The PDK used here is ASAP7 with modified .lib files: the timing, capacitance and power values were changed, while the .lef, .gds and wire RC files are unchanged. All results below are for the modified .lib, and differ from what the original PDK gives.

File: config.mk
export PLATFORM = asap7
export DESIGN_NAME = fp_normalize_round
export DESIGN_NICKNAME = d
export VERILOG_FILES = /design/src/rtl/fp_normalize_round.sv
export SDC_FILE = /design/constraint.sdc
export NUM_CORES = 1
export LEC_CHECK = 0
export BC_NLDM_LIB_FILES = /design/modified/asap7sc7p5t_AO_RVT_FF_nldm_211120.lib /design/modified/asap7sc7p5t_INVBUF_RVT_FF_nldm_220122.lib /design/modified/asap7sc7p5t_OA_RVT_FF_nldm_211120.lib /design/modified/asap7sc7p5t_SIMPLE_RVT_FF_nldm_211120.lib /design/modified/asap7sc7p5t_SEQ_RVT_FF_nldm_220123.lib
export BUFFER_PORTS_ARGS = -buffer_cell BUFx4_ASAP7_75t_R
export CORE_MARGIN = 2
export CORE_UTILIZATION = 65
export CORNER = BC
export DETAILED_ROUTE_END_ITERATION = 8
export PLACE_DENSITY = 0.9
export SYNTH_ARGS = -nofsm -noshare
export SYNTH_HDL_FRONTEND = slang
export SYNTH_SLANG_ARGS = --single-unit
File: constraint.sdc
# times in ps, capacitances in fF
create_clock -name clk -period 615 [get_ports clk]
set_input_delay 92.25 -clock clk [delete_from_list [all_inputs] [get_ports clk]]
set_output_delay 92.25 -clock clk [all_outputs]
set_load 0.5 [all_outputs]
File: src/rtl/fp_normalize_round.sv
// Normalize and round stage for a single-precision adder.
// Takes the raw sum, exponent and guard/round/sticky bits from the alignment/add
// stage. It renormalizes the sum, rounds to nearest-even and packs an IEEE-754
// single. Infinity saturates with overflow. Results that fall below the normal
// range are flushed to signed zero with underflow.
//
// Handshake: a transfer happens on a rising clk edge where valid and ready are
// both 1. in_valid/in_ready accept one operand only in IDLE; there is no buffering.
// out_valid rises in DONE. result/overflow/underflow then stay unchanged until
// out_ready is seen high, and the block returns to IDLE on that edge.
module fp_normalize_round #(
   parameter int EXP_W = 8,
   parameter int MAN_W = 23
) (
   input  logic               clk,
   input  logic               reset,
   input  logic               in_valid,
   output logic               in_ready,
   input  logic               sign_in,
   input  logic [EXP_W-1:0]   exponent_in,
   input  logic [MAN_W+1:0]   sum_mantissa,
   input  logic [2:0]         grs_in,
   output logic               out_valid,
   input  logic               out_ready,
   output logic [31:0]        result,
   output logic               overflow,
   output logic               underflow,
   output logic [2:0]         debug_state
);

   // One extra exponent bit so increments past the max exponent are visible.
   localparam int XW = EXP_W + 1;
   localparam logic [XW-1:0] EXP_MAX = {1'b0, {EXP_W{1'b1}}};
   localparam logic [XW-1:0] EXP_ONE = {{EXP_W{1'b0}}, 1'b1};
   localparam logic [XW-1:0] EXP_ZERO = '0;

   typedef enum logic [2:0] {
      IDLE  = 3'd0,
      CHECK = 3'd1,
      SHIFT = 3'd2,
      ROUND = 3'd3,
      DONE  = 3'd4
   } state_t;

   state_t            state, state_n;
   logic              sign_r;
   logic [XW-1:0]     exp_r, exp_n;
   logic [MAN_W+1:0]  man_r, man_n;
   logic              guard_r, guard_n;
   logic              round_r, round_n;
   logic              sticky_r, sticky_n;
   logic              sign_n;
   logic [31:0]       result_r, result_n;
   logic              overflow_r, overflow_n;
   logic              underflow_r, underflow_n;

   // Scratch values for the carry and rounding paths.
   logic [MAN_W+1:0]  man_sum;
   logic [XW-1:0]     exp_inc;
   logic              rnd_inc;

   assign in_ready    = (state == IDLE) && !reset;
   assign out_valid   = (state == DONE);
   assign result      = result_r;
   assign overflow    = overflow_r;
   assign underflow   = underflow_r;
   assign debug_state = state;

   // State register; reset aborts any operation in flight.
   always_ff @(posedge clk or posedge reset) begin
      if (reset) state <= IDLE;
      else       state <= state_n;
   end

   // Next-state and next-datapath logic for every FSM state.
   always_comb begin
      state_n     = state;
      sign_n      = sign_r;
      exp_n       = exp_r;
      man_n       = man_r;
      guard_n     = guard_r;
      round_n     = round_r;
      sticky_n    = sticky_r;
      result_n    = result_r;
      overflow_n  = overflow_r;
      underflow_n = underflow_r;
      man_sum     = '0;
      exp_inc     = '0;
      rnd_inc     = 1'b0;

      case (state)
         IDLE: begin
            if (in_valid) begin
               sign_n   = sign_in;
               exp_n    = {1'b0, exponent_in};
               man_n    = sum_mantissa;
               guard_n  = grs_in[2];
               round_n  = grs_in[1];
               sticky_n = grs_in[0];
               state_n  = CHECK;
            end
         end

         CHECK: begin
            overflow_n  = 1'b0;
            underflow_n = 1'b0;
            if (man_r == '0 && {guard_r, round_r, sticky_r} == 3'b000) begin
               result_n = 32'({sign_r, {(EXP_W + MAN_W){1'b0}}});
               state_n  = DONE;
            end else if (exp_r == EXP_ZERO) begin
               result_n    = 32'({sign_r, {(EXP_W + MAN_W){1'b0}}});
               underflow_n = 1'b1;
               state_n     = DONE;
            end else if (exp_r == EXP_MAX) begin
               // No NaN support: a max-exponent operand saturates.
               result_n   = 32'({sign_r, {EXP_W{1'b1}}, {MAN_W{1'b0}}});
               overflow_n = 1'b1;
               state_n    = DONE;
            end else if (man_r[MAN_W+1]) begin
               // Carry out of the add: shift right, fold round into sticky.
               man_n    = man_r >> 1;
               guard_n  = man_r[0];
               round_n  = guard_r;
               sticky_n = round_r | sticky_r;
               exp_inc  = exp_r + EXP_ONE;
               exp_n    = exp_inc;
               if (exp_inc >= EXP_MAX) begin
                  result_n   = 32'({sign_r, {EXP_W{1'b1}}, {MAN_W{1'b0}}});
                  overflow_n = 1'b1;
                  state_n    = DONE;
               end else begin
                  state_n = ROUND;
               end
            end else if (man_r[MAN_W]) begin
               state_n = ROUND;
            end else begin
               state_n = SHIFT;
            end
         end

         SHIFT: begin
            if (exp_r == EXP_ONE && !man_r[MAN_W]) begin
               // Any further left shift would need a denormal; flush instead.
               result_n    = 32'({sign_r, {(EXP_W + MAN_W){1'b0}}});
               underflow_n = 1'b1;
               state_n     = DONE;
            end else begin
               man_n   = {man_r[MAN_W:0], guard_r};
               guard_n = round_r;
               round_n = 1'b0;
               exp_n   = exp_r - EXP_ONE;
               if (man_n[MAN_W]) state_n = ROUND;
            end
         end

         ROUND: begin
            rnd_inc = guard_r & (round_r | sticky_r | man_r[0]);
            man_sum = man_r + {{(MAN_W + 1){1'b0}}, rnd_inc};
            exp_inc = exp_r;
            if (man_sum[MAN_W+1]) begin
               man_sum = man_sum >> 1;
               exp_inc = exp_r + EXP_ONE;
            end
            man_n = man_sum;
            exp_n = exp_inc;
            if (exp_inc >= EXP_MAX) begin
               result_n   = 32'({sign_r, {EXP_W{1'b1}}, {MAN_W{1'b0}}});
               overflow_n = 1'b1;
            end else begin
               result_n = 32'({sign_r, exp_inc[EXP_W-1:0], man_sum[MAN_W-1:0]});
            end
            state_n = DONE;
         end

         DONE: begin
            if (out_ready) state_n = IDLE;
         end

         default: state_n = IDLE;
      endcase
   end

   // Captured operand, working registers and result/flag registers.
   always_ff @(posedge clk or posedge reset) begin
      if (reset) begin
         sign_r      <= 1'b0;
         exp_r       <= '0;
         man_r       <= '0;
         guard_r     <= 1'b0;
         round_r     <= 1'b0;
         sticky_r    <= 1'b0;
         result_r    <= '0;
         overflow_r  <= 1'b0;
         underflow_r <= 1'b0;
      end else begin
         sign_r      <= sign_n;
         exp_r       <= exp_n;
         man_r       <= man_n;
         guard_r     <= guard_n;
         round_r     <= round_n;
         sticky_r    <= sticky_n;
         result_r    <= result_n;
         overflow_r  <= overflow_n;
         underflow_r <= underflow_n;
      end
   end

endmodule

File: asap7_excerpts/config.mk
# Excerpt of asap7/config.mk
# The design's config.mk overrides what is set with ?=.
export DONT_USE_CELLS          = *x1p*_ASAP7* *xp*_ASAP7*
export DONT_USE_CELLS          += SDF* ICG*
export IO_PLACER_H             ?= M4
export IO_PLACER_V             ?= M5
export MIN_ROUTING_LAYER       ?= M2
export MIN_CLK_ROUTING_LAYER   ?= M4
export MAX_ROUTING_LAYER       ?= M7
File: asap7_excerpts/tech.lef
# Excerpt of asap7/lef/asap7_tech_1x_201209.lef
LAYER M2
  TYPE ROUTING ;
  DIRECTION HORIZONTAL ;
  WIDTH 0.018 ;
  PITCH 0.045 0.036 ;
END M2
LAYER M3
  TYPE ROUTING ;
  DIRECTION VERTICAL ;
  PITCH 0.036 ;
  WIDTH 0.018 ;
END M3
LAYER M4
  TYPE ROUTING ;
  DIRECTION HORIZONTAL ;
  PITCH 0.048 ;
  WIDTH 0.024 ;
END M4
LAYER M5
  TYPE ROUTING ;
  DIRECTION VERTICAL ;
  PITCH 0.048 ;
  WIDTH 0.024 ;
END M5
LAYER M6
  TYPE ROUTING ;
  DIRECTION HORIZONTAL ;
  PITCH 0.064 ;
  WIDTH 0.032 ;
END M6
LAYER M7
  TYPE ROUTING ;
  DIRECTION VERTICAL ;
  PITCH 0.064 ;
  WIDTH 0.032 ;
  TYPE ROUTING ;
  DIRECTION VERTICAL ;
END M7
# Excerpt of asap7/lef/asap7sc7p5t_28_R_1x_220121a.lef
SITE asap7sc7p5t
  CLASS CORE ;
  SIZE 0.054 BY 0.270 ;
END asap7sc7p5t
File: asap7_excerpts/setRC.tcl
# Excerpt of asap7/setRC.tcl
# Resistance in kohm and capacitance in fF, per um of wire. Final timing uses extracted values instead.
set_layer_rc -layer M2 -resistance 4.62311E-02 -capacitance 1.84542E-01
set_layer_rc -layer M3 -resistance 3.63251E-02 -capacitance 1.53955E-01
set_layer_rc -layer M4 -resistance 2.03083E-02 -capacitance 1.89434E-01
set_layer_rc -layer M5 -resistance 1.93005E-02 -capacitance 1.71593E-01
set_layer_rc -layer M6 -resistance 1.18619E-02 -capacitance 1.76146E-01
set_layer_rc -layer M7 -resistance 1.25311E-02 -capacitance 1.47030E-01
set_wire_rc -signal -resistance 3.23151E-02 -capacitance 1.73323E-01
set_wire_rc -clock -resistance 5.13971E-02 -capacitance 1.44549E-01
File: asap7_excerpts/modified/cells.lib
/* modified .lib (not the original values) */
/* An excerpt, not the whole library; the values are the modified ones that the flow read. It holds,
   for a selection of cell families, the type with the most total area after synthesis of the first
   run. It also covers part of the worst setup path after synthesis of the first run. Delay tables
   are given for some arcs of that path, cut to the rows and columns near its slews and loads.
   Further tables are examples, with their first few index points only. All files have the units and
   conditions of the first. Other cells, attributes and tables are omitted. */
/* /design/modified/asap7sc7p5t_AO_RVT_FF_nldm_211120.lib (modified) */
library (asap7sc7p5t_AO_RVT_FF_nldm_211120) {
  delay_model : table_lookup;
  capacitive_load_unit (1,ff);
  leakage_power_unit : "1pW";
  time_unit : "1ps";
  voltage_unit : "1V";
  nom_voltage : 0.77;
  lu_table_template (delay_template_7x7_x1) {
    variable_1 : input_net_transition;
    variable_2 : total_output_net_capacitance;
  }
  power_lut_template (power_template_7x7_x1) {
    variable_1 : input_transition_time;
    variable_2 : total_output_net_capacitance;
  }
  cell (AO222x2_ASAP7_75t_R) {
    area : 0.17496;
    leakage_power () {
      value : 172.65;
    }
    pin (Y) {
      direction : output;
      function : "(A1 * A2) + (B1 * B2) + (C1 * C2)";
      timing () {
        related_pin : "A1";
        timing_sense : positive_unate;
        timing_type : combinational;
        cell_rise (delay_template_7x7_x1) {
          index_1 ("5, 10");
          index_2 ("1.44, 2.88, 5.76");
          values ( \
            "20.8071, 23.8621, 28.8933", \
            "22.2557, 25.2987, 30.3347" \
          );
        }
      }
      internal_power () {
        related_pin : "C2";
        when : "(!A1 * !A2 * !B1 * !B2 * C1)";
        rise_power (power_template_7x7_x1) {
          index_1 ("5, 10");
          index_2 ("1.44, 2.88");
          values ( \
            "0.134135, 0.13908", \
            "0.131303, 0.136161" \
          );
        }
      }
    }
    pin (A1) {
      direction : input;
      capacitance : 0.624249;
    }
    pin (A2) {
      direction : input;
      capacitance : 0.589433;
    }
    pin (B1) {
      direction : input;
      capacitance : 0.620336;
    }
    pin (B2) {
      direction : input;
      capacitance : 0.572996;
    }
    pin (C1) {
      direction : input;
      capacitance : 0.66541;
    }
    pin (C2) {
      direction : input;
      capacitance : 0.62154;
    }
  }
}
/* /design/modified/asap7sc7p5t_INVBUF_RVT_FF_nldm_220122.lib (modified) */
library (asap7sc7p5t_INVBUF_RVT_FF_nldm_211120) {
  lu_table_template (delay_template_7x7_x1) {
    variable_1 : input_net_transition;
    variable_2 : total_output_net_capacitance;
  }
  cell (BUFx2_ASAP7_75t_R) {
    area : 0.0729;
    leakage_power () {
      value : 100.895;
    }
    pin (Y) {
      direction : output;
      function : "A";
      timing () {
        related_pin : "A";
        timing_sense : positive_unate;
        timing_type : combinational;
        cell_rise (delay_template_7x7_x1) {
          index_1 ("5, 10");
          index_2 ("1.44, 2.88");
          values ( \
            "14.8863, 17.5691", \
            "16.675, 19.351" \
          );
        }
      }
    }
    pin (A) {
      direction : input;
      capacitance : 0.55396;
    }
  }
  cell (INVx1_ASAP7_75t_R) {
    area : 0.04374;
    leakage_power () {
      value : 41.7487;
    }
    pin (Y) {
      direction : output;
      function : "!A";
      timing () {
        related_pin : "A";
        timing_sense : negative_unate;
        timing_type : combinational;
        cell_fall (delay_template_7x7_x1) {
          index_1 ("5, 10");
          index_2 ("23.04, 46.08");
          values ( \
            "42.7651, 83.1881", \
            "43.9405, 84.3349" \
          );
        }
      }
    }
    pin (A) {
      direction : input;
      capacitance : 0.786273;
    }
  }
}
/* /design/modified/asap7sc7p5t_OA_RVT_FF_nldm_211120.lib (modified) */
library (asap7sc7p5t_OA_RVT_FF_nldm_211120) {
  lu_table_template (delay_template_7x7_x1) {
    variable_1 : input_net_transition;
    variable_2 : total_output_net_capacitance;
  }
  cell (OA21x2_ASAP7_75t_R) {
    area : 0.10206;
    leakage_power () {
      value : 150.359;
    }
    pin (Y) {
      direction : output;
      function : "(A1 * B) + (A2 * B)";
      timing () {
        related_pin : "A1";
        timing_sense : positive_unate;
        timing_type : combinational;
        cell_rise (delay_template_7x7_x1) {
          index_1 ("5, 10");
          index_2 ("1.44, 2.88, 5.76");
          values ( \
            "14.8333, 17.2333, 21.3443", \
            "16.2193, 18.6199, 22.7277" \
          );
        }
      }
    }
    pin (A1) {
      direction : input;
      capacitance : 0.544154;
    }
    pin (A2) {
      direction : input;
      capacitance : 0.570671;
    }
    pin (B) {
      direction : input;
      capacitance : 0.559962;
    }
  }
}
/* /design/modified/asap7sc7p5t_SIMPLE_RVT_FF_nldm_211120.lib (modified) */
library (asap7sc7p5t_SIMPLE_RVT_FF_nldm_250407) {
  lu_table_template (delay_template_7x7) {
    variable_1 : input_net_transition;
    variable_2 : total_output_net_capacitance;
  }
  power_lut_template (power_template_7x7) {
    variable_1 : input_transition_time;
    variable_2 : total_output_net_capacitance;
  }
  cell (AND2x2_ASAP7_75t_R) {
    area : 0.08748;
    pin (Y) {
      direction : output;
      function : "(A * B)";
      timing () {
        related_pin : "A";
        timing_sense : positive_unate;
        timing_type : combinational;
        cell_fall (delay_template_7x7) {
          index_1 ("160, 320");
          index_2 ("1.44, 2.88");
          values ( \
            "58.0262, 61.834", \
            "79.6115, 83.9392" \
          );
        }
      }
    }
    pin (A) {
      direction : input;
      capacitance : 0.757806;
    }
    pin (B) {
      direction : input;
      capacitance : 0.773195;
    }
  }
  cell (AND3x1_ASAP7_75t_R) {
    area : 0.08748;
    cell_leakage_power : 105.106;
    leakage_power () {
      value : 105.106;
    }
    pin (Y) {
      direction : output;
      function : "(A * B * C)";
    }
    pin (A) {
      direction : input;
      capacitance : 0.875451;
    }
    pin (B) {
      direction : input;
      capacitance : 0.820679;
    }
    pin (C) {
      direction : input;
      capacitance : 0.864859;
    }
  }
  cell (NAND2x1_ASAP7_75t_R) {
    area : 0.08748;
    cell_leakage_power : 131.441;
    leakage_power () {
      value : 131.441;
    }
    pin (Y) {
      direction : output;
      function : "(!A) + (!B)";
      timing () {
        related_pin : "A";
        timing_sense : negative_unate;
        timing_type : combinational;
        cell_rise (delay_template_7x7) {
          index_1 ("5, 10");
          index_2 ("0.72, 1.44");
          values ( \
            "5.58356, 7.02518", \
            "6.76367, 8.2139" \
          );
        }
      }
    }
    pin (A) {
      direction : input;
      capacitance : 1.13293;
    }
    pin (B) {
      direction : input;
      capacitance : 1.13458;
    }
  }
  cell (NOR2x1_ASAP7_75t_R) {
    area : 0.08748;
    cell_leakage_power : 39.4507;
    leakage_power () {
      value : 39.4507;
    }
    pin (Y) {
      direction : output;
      function : "(!A * !B)";
      timing () {
        related_pin : "A";
        timing_sense : negative_unate;
        timing_type : combinational;
        cell_rise (delay_template_7x7) {
          index_1 ("5, 10, 20");
          index_2 ("0.72, 1.44, 2.88");
          values ( \
            "7.55087, 9.65316, 13.765", \
            "8.90717, 11.0766, 15.2089", \
            "10.6545, 13.241, 17.8328" \
          );
        }
      }
    }
    pin (A) {
      direction : input;
      capacitance : 1.02407;
    }
    pin (B) {
      direction : input;
      capacitance : 1.03794;
    }
  }
  cell (OR3x1_ASAP7_75t_R) {
    area : 0.08748;
    cell_leakage_power : 88.0961;
    leakage_power () {
      value : 88.0961;
    }
    pin (Y) {
      direction : output;
      function : "(A) + (B) + (C)";
      timing () {
        related_pin : "A";
        timing_sense : positive_unate;
        timing_type : combinational;
        cell_rise (delay_template_7x7) {
          index_1 ("5, 10");
          index_2 ("0.72, 1.44, 2.88");
          values ( \
            "9.68596, 11.7041, 15.4868", \
            "11.0504, 13.0711, 16.8611" \
          );
        }
      }
      internal_power () {
        related_pin : "C";
        rise_power (power_template_7x7) {
          index_1 ("5, 10");
          index_2 ("0.72, 1.44");
          values ( \
            "0.248776, 0.256917", \
            "0.242583, 0.249057" \
          );
        }
      }
    }
    pin (A) {
      direction : input;
      capacitance : 0.614473;
    }
    pin (B) {
      direction : input;
      capacitance : 0.576396;
    }
    pin (C) {
      direction : input;
      capacitance : 0.607492;
    }
  }
  cell (TIEHIx1_ASAP7_75t_R) {
    area : 0.04374;
    cell_leakage_power : 1.17619;
    leakage_power () {
      value : 1.17619;
    }
    pin (H) {
      direction : output;
      function : "1";
    }
  }
  cell (XNOR2x2_ASAP7_75t_R) {
    area : 0.16038;
    cell_leakage_power : 134.298;
    leakage_power () {
      value : 134.298;
    }
    pin (Y) {
      direction : output;
      function : "(A * B) + (!A * !B)";
      timing () {
        related_pin : "A";
        timing_sense : non_unate;
        timing_type : combinational;
        cell_rise (delay_template_7x7) {
          index_1 ("5, 10, 20");
          index_2 ("1.44, 2.88, 5.76");
          values ( \
            "24.8824, 27.6032, 32.4882", \
            "26.2688, 28.9962, 33.8762", \
            "28.6955, 31.4194, 36.312" \
          );
        }
      }
    }
    pin (A) {
      direction : input;
      capacitance : 1.29869;
    }
    pin (B) {
      direction : input;
      capacitance : 1.21721;
    }
  }
}
/* /design/modified/asap7sc7p5t_SEQ_RVT_FF_nldm_220123.lib (modified) */
library (asap7sc7p5t_SEQ_RVT_FF_nldm_220123) {
  lu_table_template (delay_template_7x7) {
    variable_1 : input_net_transition;
    variable_2 : total_output_net_capacitance;
  }
  power_lut_template (passive_power_template_7x1) {
    variable_1 : input_transition_time;
  }
  cell (DFFASRHQNx1_ASAP7_75t_R) {
    area : 0.37908;
    leakage_power () {
      value : 211.645;
    }
    pin (QN) {
      direction : output;
      function : "IQN";
      timing () {
        related_pin : "CLK";
        timing_sense : non_unate;
        timing_type : rising_edge;
        cell_rise (delay_template_7x7) {
          index_1 ("5, 10");
          index_2 ("0.72, 1.44");
          values ( \
            "41.7466, 45.7377", \
            "43.4587, 47.4611" \
          );
        }
      }
    }
    pin (CLK) {
      direction : input;
      capacitance : 0.674224;
      internal_power () {
        when : "(!D * !RESETN * !SETN * !QN)";
        rise_power (passive_power_template_7x1) {
          index_1 ("5, 10");
          values ( \
            "0.217425, 0.214279" \
          );
        }
      }
    }
    pin (D) {
      direction : input;
      capacitance : 0.835395;
    }
    pin (RESETN) {
      direction : input;
      capacitance : 1.0759;
    }
    pin (SETN) {
      direction : input;
      capacitance : 1.56038;
    }
    ff (IQN,IQNN) {
      clear : "!SETN";
      clocked_on : "CLK";
      next_state : "!D";
      preset : "!RESETN";
    }
  }
}
The following results are with the modified .lib, not the original.
== Yosys cells after proc, flatten, opt, wreduce, memory -nomap -nowiden ==
Index checks and enable logic that the tools add are counted.

* Output and inout bits: 39
* Memories: 0
* Latch bits: 0
* Register bits after elaboration: 75
* RAM bits: 0
* Memory bits (read-only): 0

* Reductions and logical operators: 24
* Bitwise gates (word level): 3
* Order comparisons: 2
* Shifts and indexed selects: 0
* $add $sub $neg: 3
* Muxes and demuxes: 67
* Equal/unequal tests: 18
* $mul: 0
* Divide/modulo/power cells: 0

{| class="wikitable"
|+ Operator list
! kind !! count
|-
| 32-bit two-way mux || 6
|-
| 25-bit two-way mux || 5
|-
| 25-bit one-hot mux with 4 select lines || 1
|-
| 32-bit one-hot mux with 3 select lines || 1
|-
| 9-bit two-way mux || 8
|-
| 24-bit two-way mux || 2
|-
| 9-bit one-hot mux with 4 select lines || 1
|-
| 31-bit two-way mux || 1
|-
| 1-bit two-way mux || 27
|-
| 3-bit two-way mux || 9
|-
| 25-bit by 1-bit adder with 25-bit output || 1
|-
| 25-bit zero test || 1
|-
| 9-bit by 8-bit greater-or-equal comparator with 1-bit output, second input constant || 2
|-
| 2-bit != test, second input constant || 8
|-
| 3-bit one-hot mux with 5 select lines || 1
|-
| 7-bit AND reduction || 2
|-
| 6-bit AND reduction || 2
|-
| 5-bit != test, second input constant || 2
|-
| 9-bit by 1-bit adder with 9-bit output, second input constant || 1
|-
| 9-bit by 1-bit == test with 1-bit output, second input constant || 1
|-
| 9-bit by 8-bit == test with 1-bit output, second input constant || 1
|-
| 9-bit zero test || 1
|-
| 9-bit by 1-bit subtractor with 9-bit output, second input constant || 1
|-
| 3-bit by 2-bit == test with 1-bit output, second input constant || 2
|-
| 17 further kinds || 30
|}

== Logic depth before layout (Yosys ltp) ==
Gate-level depths: netlist of the first run.

* Depth after elaboration: 9
* Mapped depth: 11
* Depth with buffers taken out: 7

== Worst setup path after synthesis of the first run ==
Ideal clock, no wire load.

* Path kind: input port to output port
* Start point: input port reset
* End point: output port in_ready
* Arrival: 310.2 ps
* Buffers on the path: 0
* Path slack: 212.5 ps
* Stages: 2
* Cells stage by stage: INVx1 AND2x2

* Longest elaborated chain between the ends: 2

{| class="wikitable"
|+ Ends and longest elaborated chain
! element !! RTL line !! text
|-
| start, declared || 16 || <nowiki>input logic reset,</nowiki>
|-
| 1-bit zero test (no line) || n/a ||
|-
| 1-bit logical AND || 62 || <nowiki>assign in_ready = (state == IDLE) && !reset;</nowiki>
|-
| end, declared || 18 || <nowiki>output logic in_ready,</nowiki>
|}

No other way between the ends.

== Worst setup path after layout of the first run ==
* Start point: register state[2], in the netlist debug_state[2]
* End point: register man_r[23]

* Longest elaborated chain between the ends: 3
* Elaborated cells on any way between the ends: 13
* Those cells by class: eq/ne (9); mux (1); reduce/logical (3)

{| class="wikitable"
|+ Ends and longest elaborated chain
! element !! RTL line !! text
|-
| start, declared || 45 || <nowiki>state_t state, state_n;</nowiki>
|-
| start signal, assigned || 72 || <nowiki>else state <= state_n;</nowiki>
|-
| 3-bit by 2-bit == test with 1-bit output, or another cell as far along || 91 || <nowiki>case (state)</nowiki>
|-
| 2-bit != test (no line) or 4-bit nonzero test (tied branches) || n/a ||
|-
| 7-bit AND reduction (no line) || n/a ||
|-
| end signal, assigned || 198 || <nowiki>man_r <= man_n;</nowiki>
|-
| end, declared || 48 || <nowiki>logic [MAN_W+1:0] man_r, man_n;</nowiki>
|}

Several ways; a longest one is shown, not always the timed one.
A chain may end at the register's enable or synchronous reset.

== Cells and area after synthesis of the first run, for the excerpt's cell types ==
{| class="wikitable"
|+ Cells by type
! library cell !! count !! area of all instances (um^2)
|-
| DFFASRHQNx1 || 75 || 28.431
|-
| OR3x1 || 49 || 4.287
|-
| AO222x2 || 22 || 3.849
|-
| NAND2x1 || 44 || 3.849
|-
| OA21x2 || 37 || 3.776
|-
| BUFx2 || 51 || 3.718
|-
| INVx1 || 76 || 3.324
|-
| AND3x1 || 33 || 2.887
|-
| AND2x2 || 23 || 2.012
|-
| XNOR2x2 || 12 || 1.925
|-
| NOR2x1 || 19 || 1.662
|-
| TIEHIx1 || 1 || 0.044
|-
| other types (33) || 286 || 34.321
|-
| total || 728 || 94.085
|}

== Worst setup path after synthesis of the first run, arc by arc ==
Ideal clock, no wire load.

* Path kind: input port to output port
* Input arrival: 92.2 ps

{| class="wikitable"
|+ Arcs
! library cell !! pins !! transitions !! input transition (ps) !! output load (fF) !! cell delay (ps)
|-
| INVx1 || A to Y || rise to fall || 0.0 || 81.17 || 143.7
|-
| AND2x2 || A to Y || fall to fall || 301.2 || 0.50 || 74.3
|}

* Arrival: 310.2 ps
* Required time: 522.8 ps
* Path slack: 212.5 ps

The following results are with the modified .lib, not the original.
==> impl_metrics.yaml, run 1 <==
status:
  run_status: "completed"
clocking:
  clk_path_buf_depth: 2
  htreeDepth: 3
  clk_pin_slew_ps: 26
  cts_hold_buf: 0
  cts_tree: "built"
  cts_made_buffers: 9
  cts_root_buffer: "BUFx4"
  ctsResizeCount: 0
  clk_latency_ps: 59
  cts_sinks: 75
  post-cts-setup-buffers: 0
sta:
  slew_violations: 0
  final.period_utilization_pct: 76.5
  fin_ws_ps: 145
  finalCriticalPeriod_ps: 470
  rsz0062_at_grt: "no"
  hold_viol: 0
  timing.setup.tns_ps: 0
  finalSetupViolations: 0
  slew_headroom_pct: 30.4
  worst_pin_slew_ps: 223
  skew_ps: 4.94
  max_freq_mhz: 2130
detailed_routing:
  routed_wl_mm: 2.46
  firstDrtPassIters: 4
  drt_iter0_markers: 261
  ant_nets: 0
  via_count: 8184
  wire_per_inst_um: 2.67
  via_per_inst: 8.91
  drc_errors: 0
synthesis:
  yosysSeqAreaShare_pct: 30.2
  synth_top_area_cell: "DFFASRHQNx1"
  synth_largest_type_area_fraction_pct: 30.2
  synthesis.instances: 728
  synth-async-reset-ratio_pct: 100
  synth_warnings: 1
  ys_ff_latch: 75
  synthFlopType: "DFFASRHQNx1"
  synth_area_um2: 94.1
  yosys-top-cells-area: "DFFASRHQNx1 (30%), OR3x1 (4.6%), AO222x2 (4.1%)"
  syn_area_per_cell_um2: 0.129
  ys_types: 45
worst_setup_path:
  critical_path_class: "flop to flop"
  slowest_delay_ps: 102
  crit_fanout: 33
  worst_setup_path_end_kind: "flop"
  cp_num_buf_inv: 0
  worst_setup_path_start_kind: "flop"
  worstPathArrival_ps: 515
  crit_top_cell: "AND2x2"
  cp_slowest_cell: "DFFASRHQNx1"
  cp_cell_sequence: "AND2x2 -> AND2x2 -> AO32x1 -> OR2x2 -> NOR2x1 -> AND3x1 -> AO21x1"
  worst_ep_required_time_ps: 660
  critical-path-top-delay-family: "simple AND/OR/NAND/NOR gates"
cells_and_area:
  layout.nets: 869
  n_fill_cell: 684
  drive_gt1_share_pct: 32.1
  layoutNonFillerInstCount: 919
  n_antenna_cell: 0
  area_delta_synth_final_pct: 11.2
placed_design:
  port_buffers: 79
  dp_hpwl_mm: 1.75
  post-place-ws_ps: 170
  place_congestion: 0.648
  dp.cells: 903
die:
  core_um2: 139
  die_w_um: 16.0
  dieArea_um2: 257
  dieHeight_um: 16.0
  rows: 43
  start_util_pct: 67.9
  pin_count: 80
hold_path:
  hold_path_class: "input pin to async pin"
global_routing:
  grt_pass1_vias: 7106
  globalRouteOverflowTotal: 0
  grt_max_degree: 42
  grt_usage_pct: 11.1
  grt_pass1_wl_mm: 3.78
power_and_ir_drop:
  ir_drop_mv: 5.05
  swShare_pct: 54.9
  clkPwrFrac_pct: 10.4
  powerDensity_nw_per_um2: 13500
  leakage_nw: 70.8
  p_switching_mw: 0.776
  p_int_mw: 0.637
  seqPwrFrac_pct: 23.9
  pwr-share-comb_pct: 65.7
job:
  cap_violations: 0
power groups by stage:
| stage | combinational [mW] | sequential (mW) | clock [mW] |
|---|---|---|---|
| after floorplan | 0.870 | 0.257 | 0 |
| after global placement | 0.899 | 0.334 | 0 |
| after detailed placement | 0.914 | 0.336 | 0 |
| after CTS | 0.916 | 0.334 | 0.146 |
| after global routing | 0.964 | 0.343 | 0.152 |
| final | 0.929 | 0.337 | 0.147 |
layout make-up:
cell class	instances	area (um^2)	area share [%]
well taps	86	2.51	2.40
clock inverters	3	0.248	0.237
multi-input cells	506	56.3	53.8
tie cells	75	3.28	3.14
flip-flops and latches	75	28.4	27.2
inverters	76	3.34	3.19
clock buffers	13	1.94	1.85
repair buffers	85	8.59	8.21
synth_stat cells (3+ instances only):
master,n
AO32x1,32
NOR2x1,19
AOI22x1,4
AO31x2,3
NAND2x1,44
AOI21x1,10
OA22x2,12
AND5x1,7
NOR3x1,4
OAI21x1,16
XNOR2x2,12
BUFx6f,9
AOI221x1,4
BUFx3,6
AND4x1,17
OR2x2,23
NAND3x1,3
INVx1,76
AND3x1,33
AND4x2,4
BUFx2,51
AND2x2,23
AO21x1,34
AO222x2,22
AO211x2,3
DFFASRHQNx1,75
OR4x1,15
OAI22x1,3
OR5x1,6
OA211x2,19
AO221x1,9
BUFx4f,4
OA21x2,37
AO22x1,29
OR3x1,49
layout by cell type, fill, tap and decap left out, types with 3 or more instances in the layout:
cell type | netlist | layout
NAND3x1 | 3 | 3
NOR2x1 | 19 | 19
AND3x1 | 33 | 33
AO21x1 | 34 | 34
BUFx3 | 6 | 6
OR2x2 | 23 | 23
OAI22x1 | 3 | 3
AO222x2 | 22 | 22
OR5x1 | 6 | 6
AO211x2 | 3 | 3
AND5x1 | 7 | 7
AO22x1 | 29 | 29
NOR3x1 | 4 | 4
BUFx4 | 0 | 88
AOI221x1 | 4 | 4
AO32x1 | 32 | 32
AND4x1 | 17 | 17
TIEHIx1 | 1 | 75
AOI21x1 | 10 | 10
AO31x2 | 3 | 3
OA211x2 | 19 | 19
OA21x2 | 37 | 37
AO221x1 | 9 | 9
OR3x1 | 49 | 49
OR4x1 | 15 | 15
OA22x2 | 12 | 12
AOI22x1 | 4 | 4
INVx1 | 76 | 75
DFFASRHQNx1 | 75 | 75
XNOR2x2 | 12 | 12
NAND2x1 | 44 | 44
AND4x2 | 4 | 4
OAI21x1 | 16 | 16
AND2x2 | 23 | 23
state kept, by name (all words and copies together), names as in the netlist:
name,count
debug_state,3
sticky_r,1
result,32
round_r,1
sign_r,1
underflow,1
guard_r,1
exp_r,9
overflow,1
man_r,25
metal layers:
metal	vias up	global-route usage, %	wire (um)
M1	2841	-	-
M2	4306	25.8	762
M3	945	22.0	1170
M4	90	3.50	452
M5	2	2.71	69
M6	0	0	0
M7	-	0	0
cells by family after synthesis:
logic type / Yosys count / synth area share, %
compound gates: 242 / 32.5
xor+xnor: 14 / 2.40
buf+inv: 146 / 9.93
flops: 75 / 30.2
other cells: 1 / 0.0465
simple gates: 250 / 24.9
final timing paths:
check	from	end	slack, ps	cells after the start
min in group clk	result[16]$_DFFE_PP0P_	result[16]$_DFFE_PP0P_	50	2
hold / removal	reset	result[8]$_DFFE_PP0P_	47	2
setup reg to reg	debug_state[2]$_DFFE_PP0P_	man_r[23]$_DFFE_PP0P_	145	7
setup / recovery	debug_state[2]$_DFFE_PP0P_	man_r[23]$_DFFE_PP0P_	145	7
hold reg to reg	result[16]$_DFFE_PP0P_	result[16]$_DFFE_PP0P_	50	2
max in group asynchronous	reset	underflow$_DFFE_PP0P_	432	3
per-stage QoR:
stage                     util (%)  area [um^2]  hold slack (ps)  power (mW)
after floorplan                  -         97.3             48.5        1.13
after global placement        73.9          102             49.3        1.23
after detailed placement      73.9          102             49.7        1.25
after CTS                     75.5          105             50.1        1.40
after global routing          75.5          105             48.7        1.46
final                         75.5          105             47.5        1.41
(Power assumes the default switching activity.)
==> run 2, diff against run 1 <==
Settings changed: ABC_AREA from default to 1, CORE_UTILIZATION 65 to 61, PLACE_DENSITY 0.9 to 0.85.
Clock period 615 ps to 457 ps, I/O delays scaled along.
The following results are with the modified .lib, not the original.
==> run 2 against run 1 <==
Cell count grew 18%; largest power group unchanged; critical path type unchanged; combinational power grew 58%; worst setup slack lost 30 ps.
==> impl_metrics.yaml, run 2 <==
status:
  run_status: "completed"
sta:
  finalCriticalPeriod_ps: 342
  final.period_utilization_pct: 74.8
  slew_headroom_pct: 29.0
  hold_viol: 0
  finalSetupViolations: 0
  timing.setup.tns_ps: 0
  fin_ws_ps: 115
  max_freq_mhz: 2930
  worst_pin_slew_ps: 227
  skew_ps: 4.90
  rsz0062_at_grt: "no"
  slew_violations: 0
global_routing:
  grt_pass1_vias: 6675
  grt_max_degree: 65
  globalRouteOverflowTotal: 0
  grt_pass1_wl_mm: 3.48
  grt_usage_pct: 9.48
cells_and_area:
  layout_commonest_cell: "NAND2x1"
  area_delta_synth_final_pct: 12.5
  layout.nets: 1025
  drive_gt1_share_pct: 18.5
  mostFrequentLayoutCells: "NAND2x1 (201), INVx1 (186), BUFx4 (88), DFFASRHQNx1 (75), TIEHIx1 (75)"
  layoutNonFillerInstCount: 1081
  largest_reg_flops: 32
  n_antenna_cell: 0
die:
  dieArea_um2: 281
  rows: 46
  die_w_um: 16.8
  pin_count: 80
  start_util_pct: 63.1
  dieHeight_um: 16.8
  core_um2: 158
placed_design:
  port_buffers: 79
  dp.cells: 1065
  place_congestion: 0.606
  post-place-ws_ps: 126
  dp_hpwl_mm: 1.67
clocking:
  cts_made_buffers: 9
  cts_sinks: 75
  cts_tree: "built"
  htreeDepth: 3
  clk_path_buf_depth: 2
  clk_pin_slew_ps: 25
  ctsResizeCount: 0
  post-cts-setup-buffers: 0
  clk_latency_ps: 60
  cts_root_buffer: "BUFx4"
  cts_hold_buf: 0
power_and_ir_drop:
  leakage_nw: 81.8
  powerDensity_nw_per_um2: 18800
  power_mw: 2.10
  ir_drop_mv: 4.92
worst_setup_path:
  critical_path_class: "flop to flop"
  worst_setup_path_end_kind: "flop"
  worstPathArrival_ps: 394
  crit_fanout: 23
  worst_ep_required_time_ps: 509
  worst_setup_path_start_kind: "flop"
synthesis:
  synth.most_common_cell: "NAND2x1"
  synth_largest_type_area_fraction_pct: 28.6
  synth_warnings: 1
  yosys-top-cells-area: "DFFASRHQNx1 (29%), NAND2x1 (18%), INVx1 (8.2%)"
  synth_area_um2: 99.4
  yosysSeqAreaShare_pct: 28.6
  synth_commonest_cells: "NAND2x1 (201), INVx1 (187), DFFASRHQNx1 (75)"
  synth_top_area_cell: "DFFASRHQNx1"
  ys_types: 35
  synthFlopType: "DFFASRHQNx1"
  syn_area_per_cell_um2: 0.116
  synth-async-reset-ratio_pct: 100
  ys_ff_latch: 75
  synthesis.instances: 854
detailed_routing:
  m2Wirelength_um: 797
  via_per_inst: 6.75
  ant_nets: 0
  wl_m3_mm: 1.00
  firstDrtPassIters: 4
  drc_errors: 0
  wl_m4_um: 324
  wire_per_inst_um: 2.02
  routed_wl_mm: 2.18
  drt_iter0_markers: 185
  via_count: 7302
job:
  cap_violations: 0
hold_path:
  hold_path_class: "input pin to flop"
==> run 2: logic make-up (layout without fill, tap and decap cells) <==
| group | after synthesis | after routing | share of synthesized area [%] |
|---|---|---|---|
| other | 1 | 75 | 0.0440 |
| buffers and inverters | 245 | 306 | 13.6 |
| AND/OR/NAND/NOR | 330 | 330 | 33.0 |
| XOR/XNOR | 19 | 19 | 3.06 |
| AO/OA/AOI/OAI | 184 | 184 | 21.7 |
| flip-flops | 75 | 75 | 28.6 |
==> run 2: worst max-delay path: stages, from the launching register on <==
cell	delay, ps
DFFASRHQNx1	74
NOR2x2	23
NAND2x2	12
INVx4	7
NAND3x2	13
OAI21x1	31
NAND2x2	41
NAND2x1	9
NAND2x1	11
NAND2x1	6
INVx1	5
NAND2x1	5
OAI21x1	14
BUFx3	39
OAI22x1	19
==> run 2: layer usage <==
metal  share of wire, %  GRT usage, %
M2                   37          22.6
M3                   46          18.0
M4                   15          3.22
M5                  2.5          2.35
M6                    0             0
M7                    0             0
==> run 2: per-stage QoR <==
stage          hold WS [ps]  cell area, um^2  util, %
3_3_place_gp           42.9              110     69.8
6_report               23.2              112     71.0
2_1_floorplan          41.7              103        -
5_1_grt                19.1              112     71.0
4_1_cts                21.7              112     71.0
3_5_place_dp           42.6              110     69.8
==> run 2: report_power, final <==
part	leakage [nW]	internal [mW]	total, mW	switching [mW]
registers	9.58	0.275	0.448	0.173
clock network	1.88	0.0690	0.181	0.112
logic	70.3	0.480	1.47	0.993
==> run 2: final timing paths <==
check                                       from                     end  slack, ps  depth (start not counted)
setup / recovery             guard_r$_DFFE_PP0P_  result[19]$_DFFE_PP0P_        115                         14
hold / removal                           sign_in      sign_r$_DFFE_PP0P_         23                          3
setup reg to reg             guard_r$_DFFE_PP0P_  result[19]$_DFFE_PP0P_        115                         14
hold reg to reg            result[3]$_DFFE_PP0P_   result[3]$_DFFE_PP0P_         44                          1
max in group asynchronous                  reset    man_r[9]$_DFFE_PP0P_        317                          3
min in group asynchronous                  reset      sign_r$_DFFE_PP0P_         50                          2
==> run 2: layout make-up <==
class	instances	area, um^2
clock inverter	4	0.321
tap	92	2.68
inverter	201	9.07
tie	75	3.28
sequential	75	28.4
clock buffer	12	1.62
timing repair buffer	89	9.00
fill	903	45.7
multi-input combinational	533	57.5
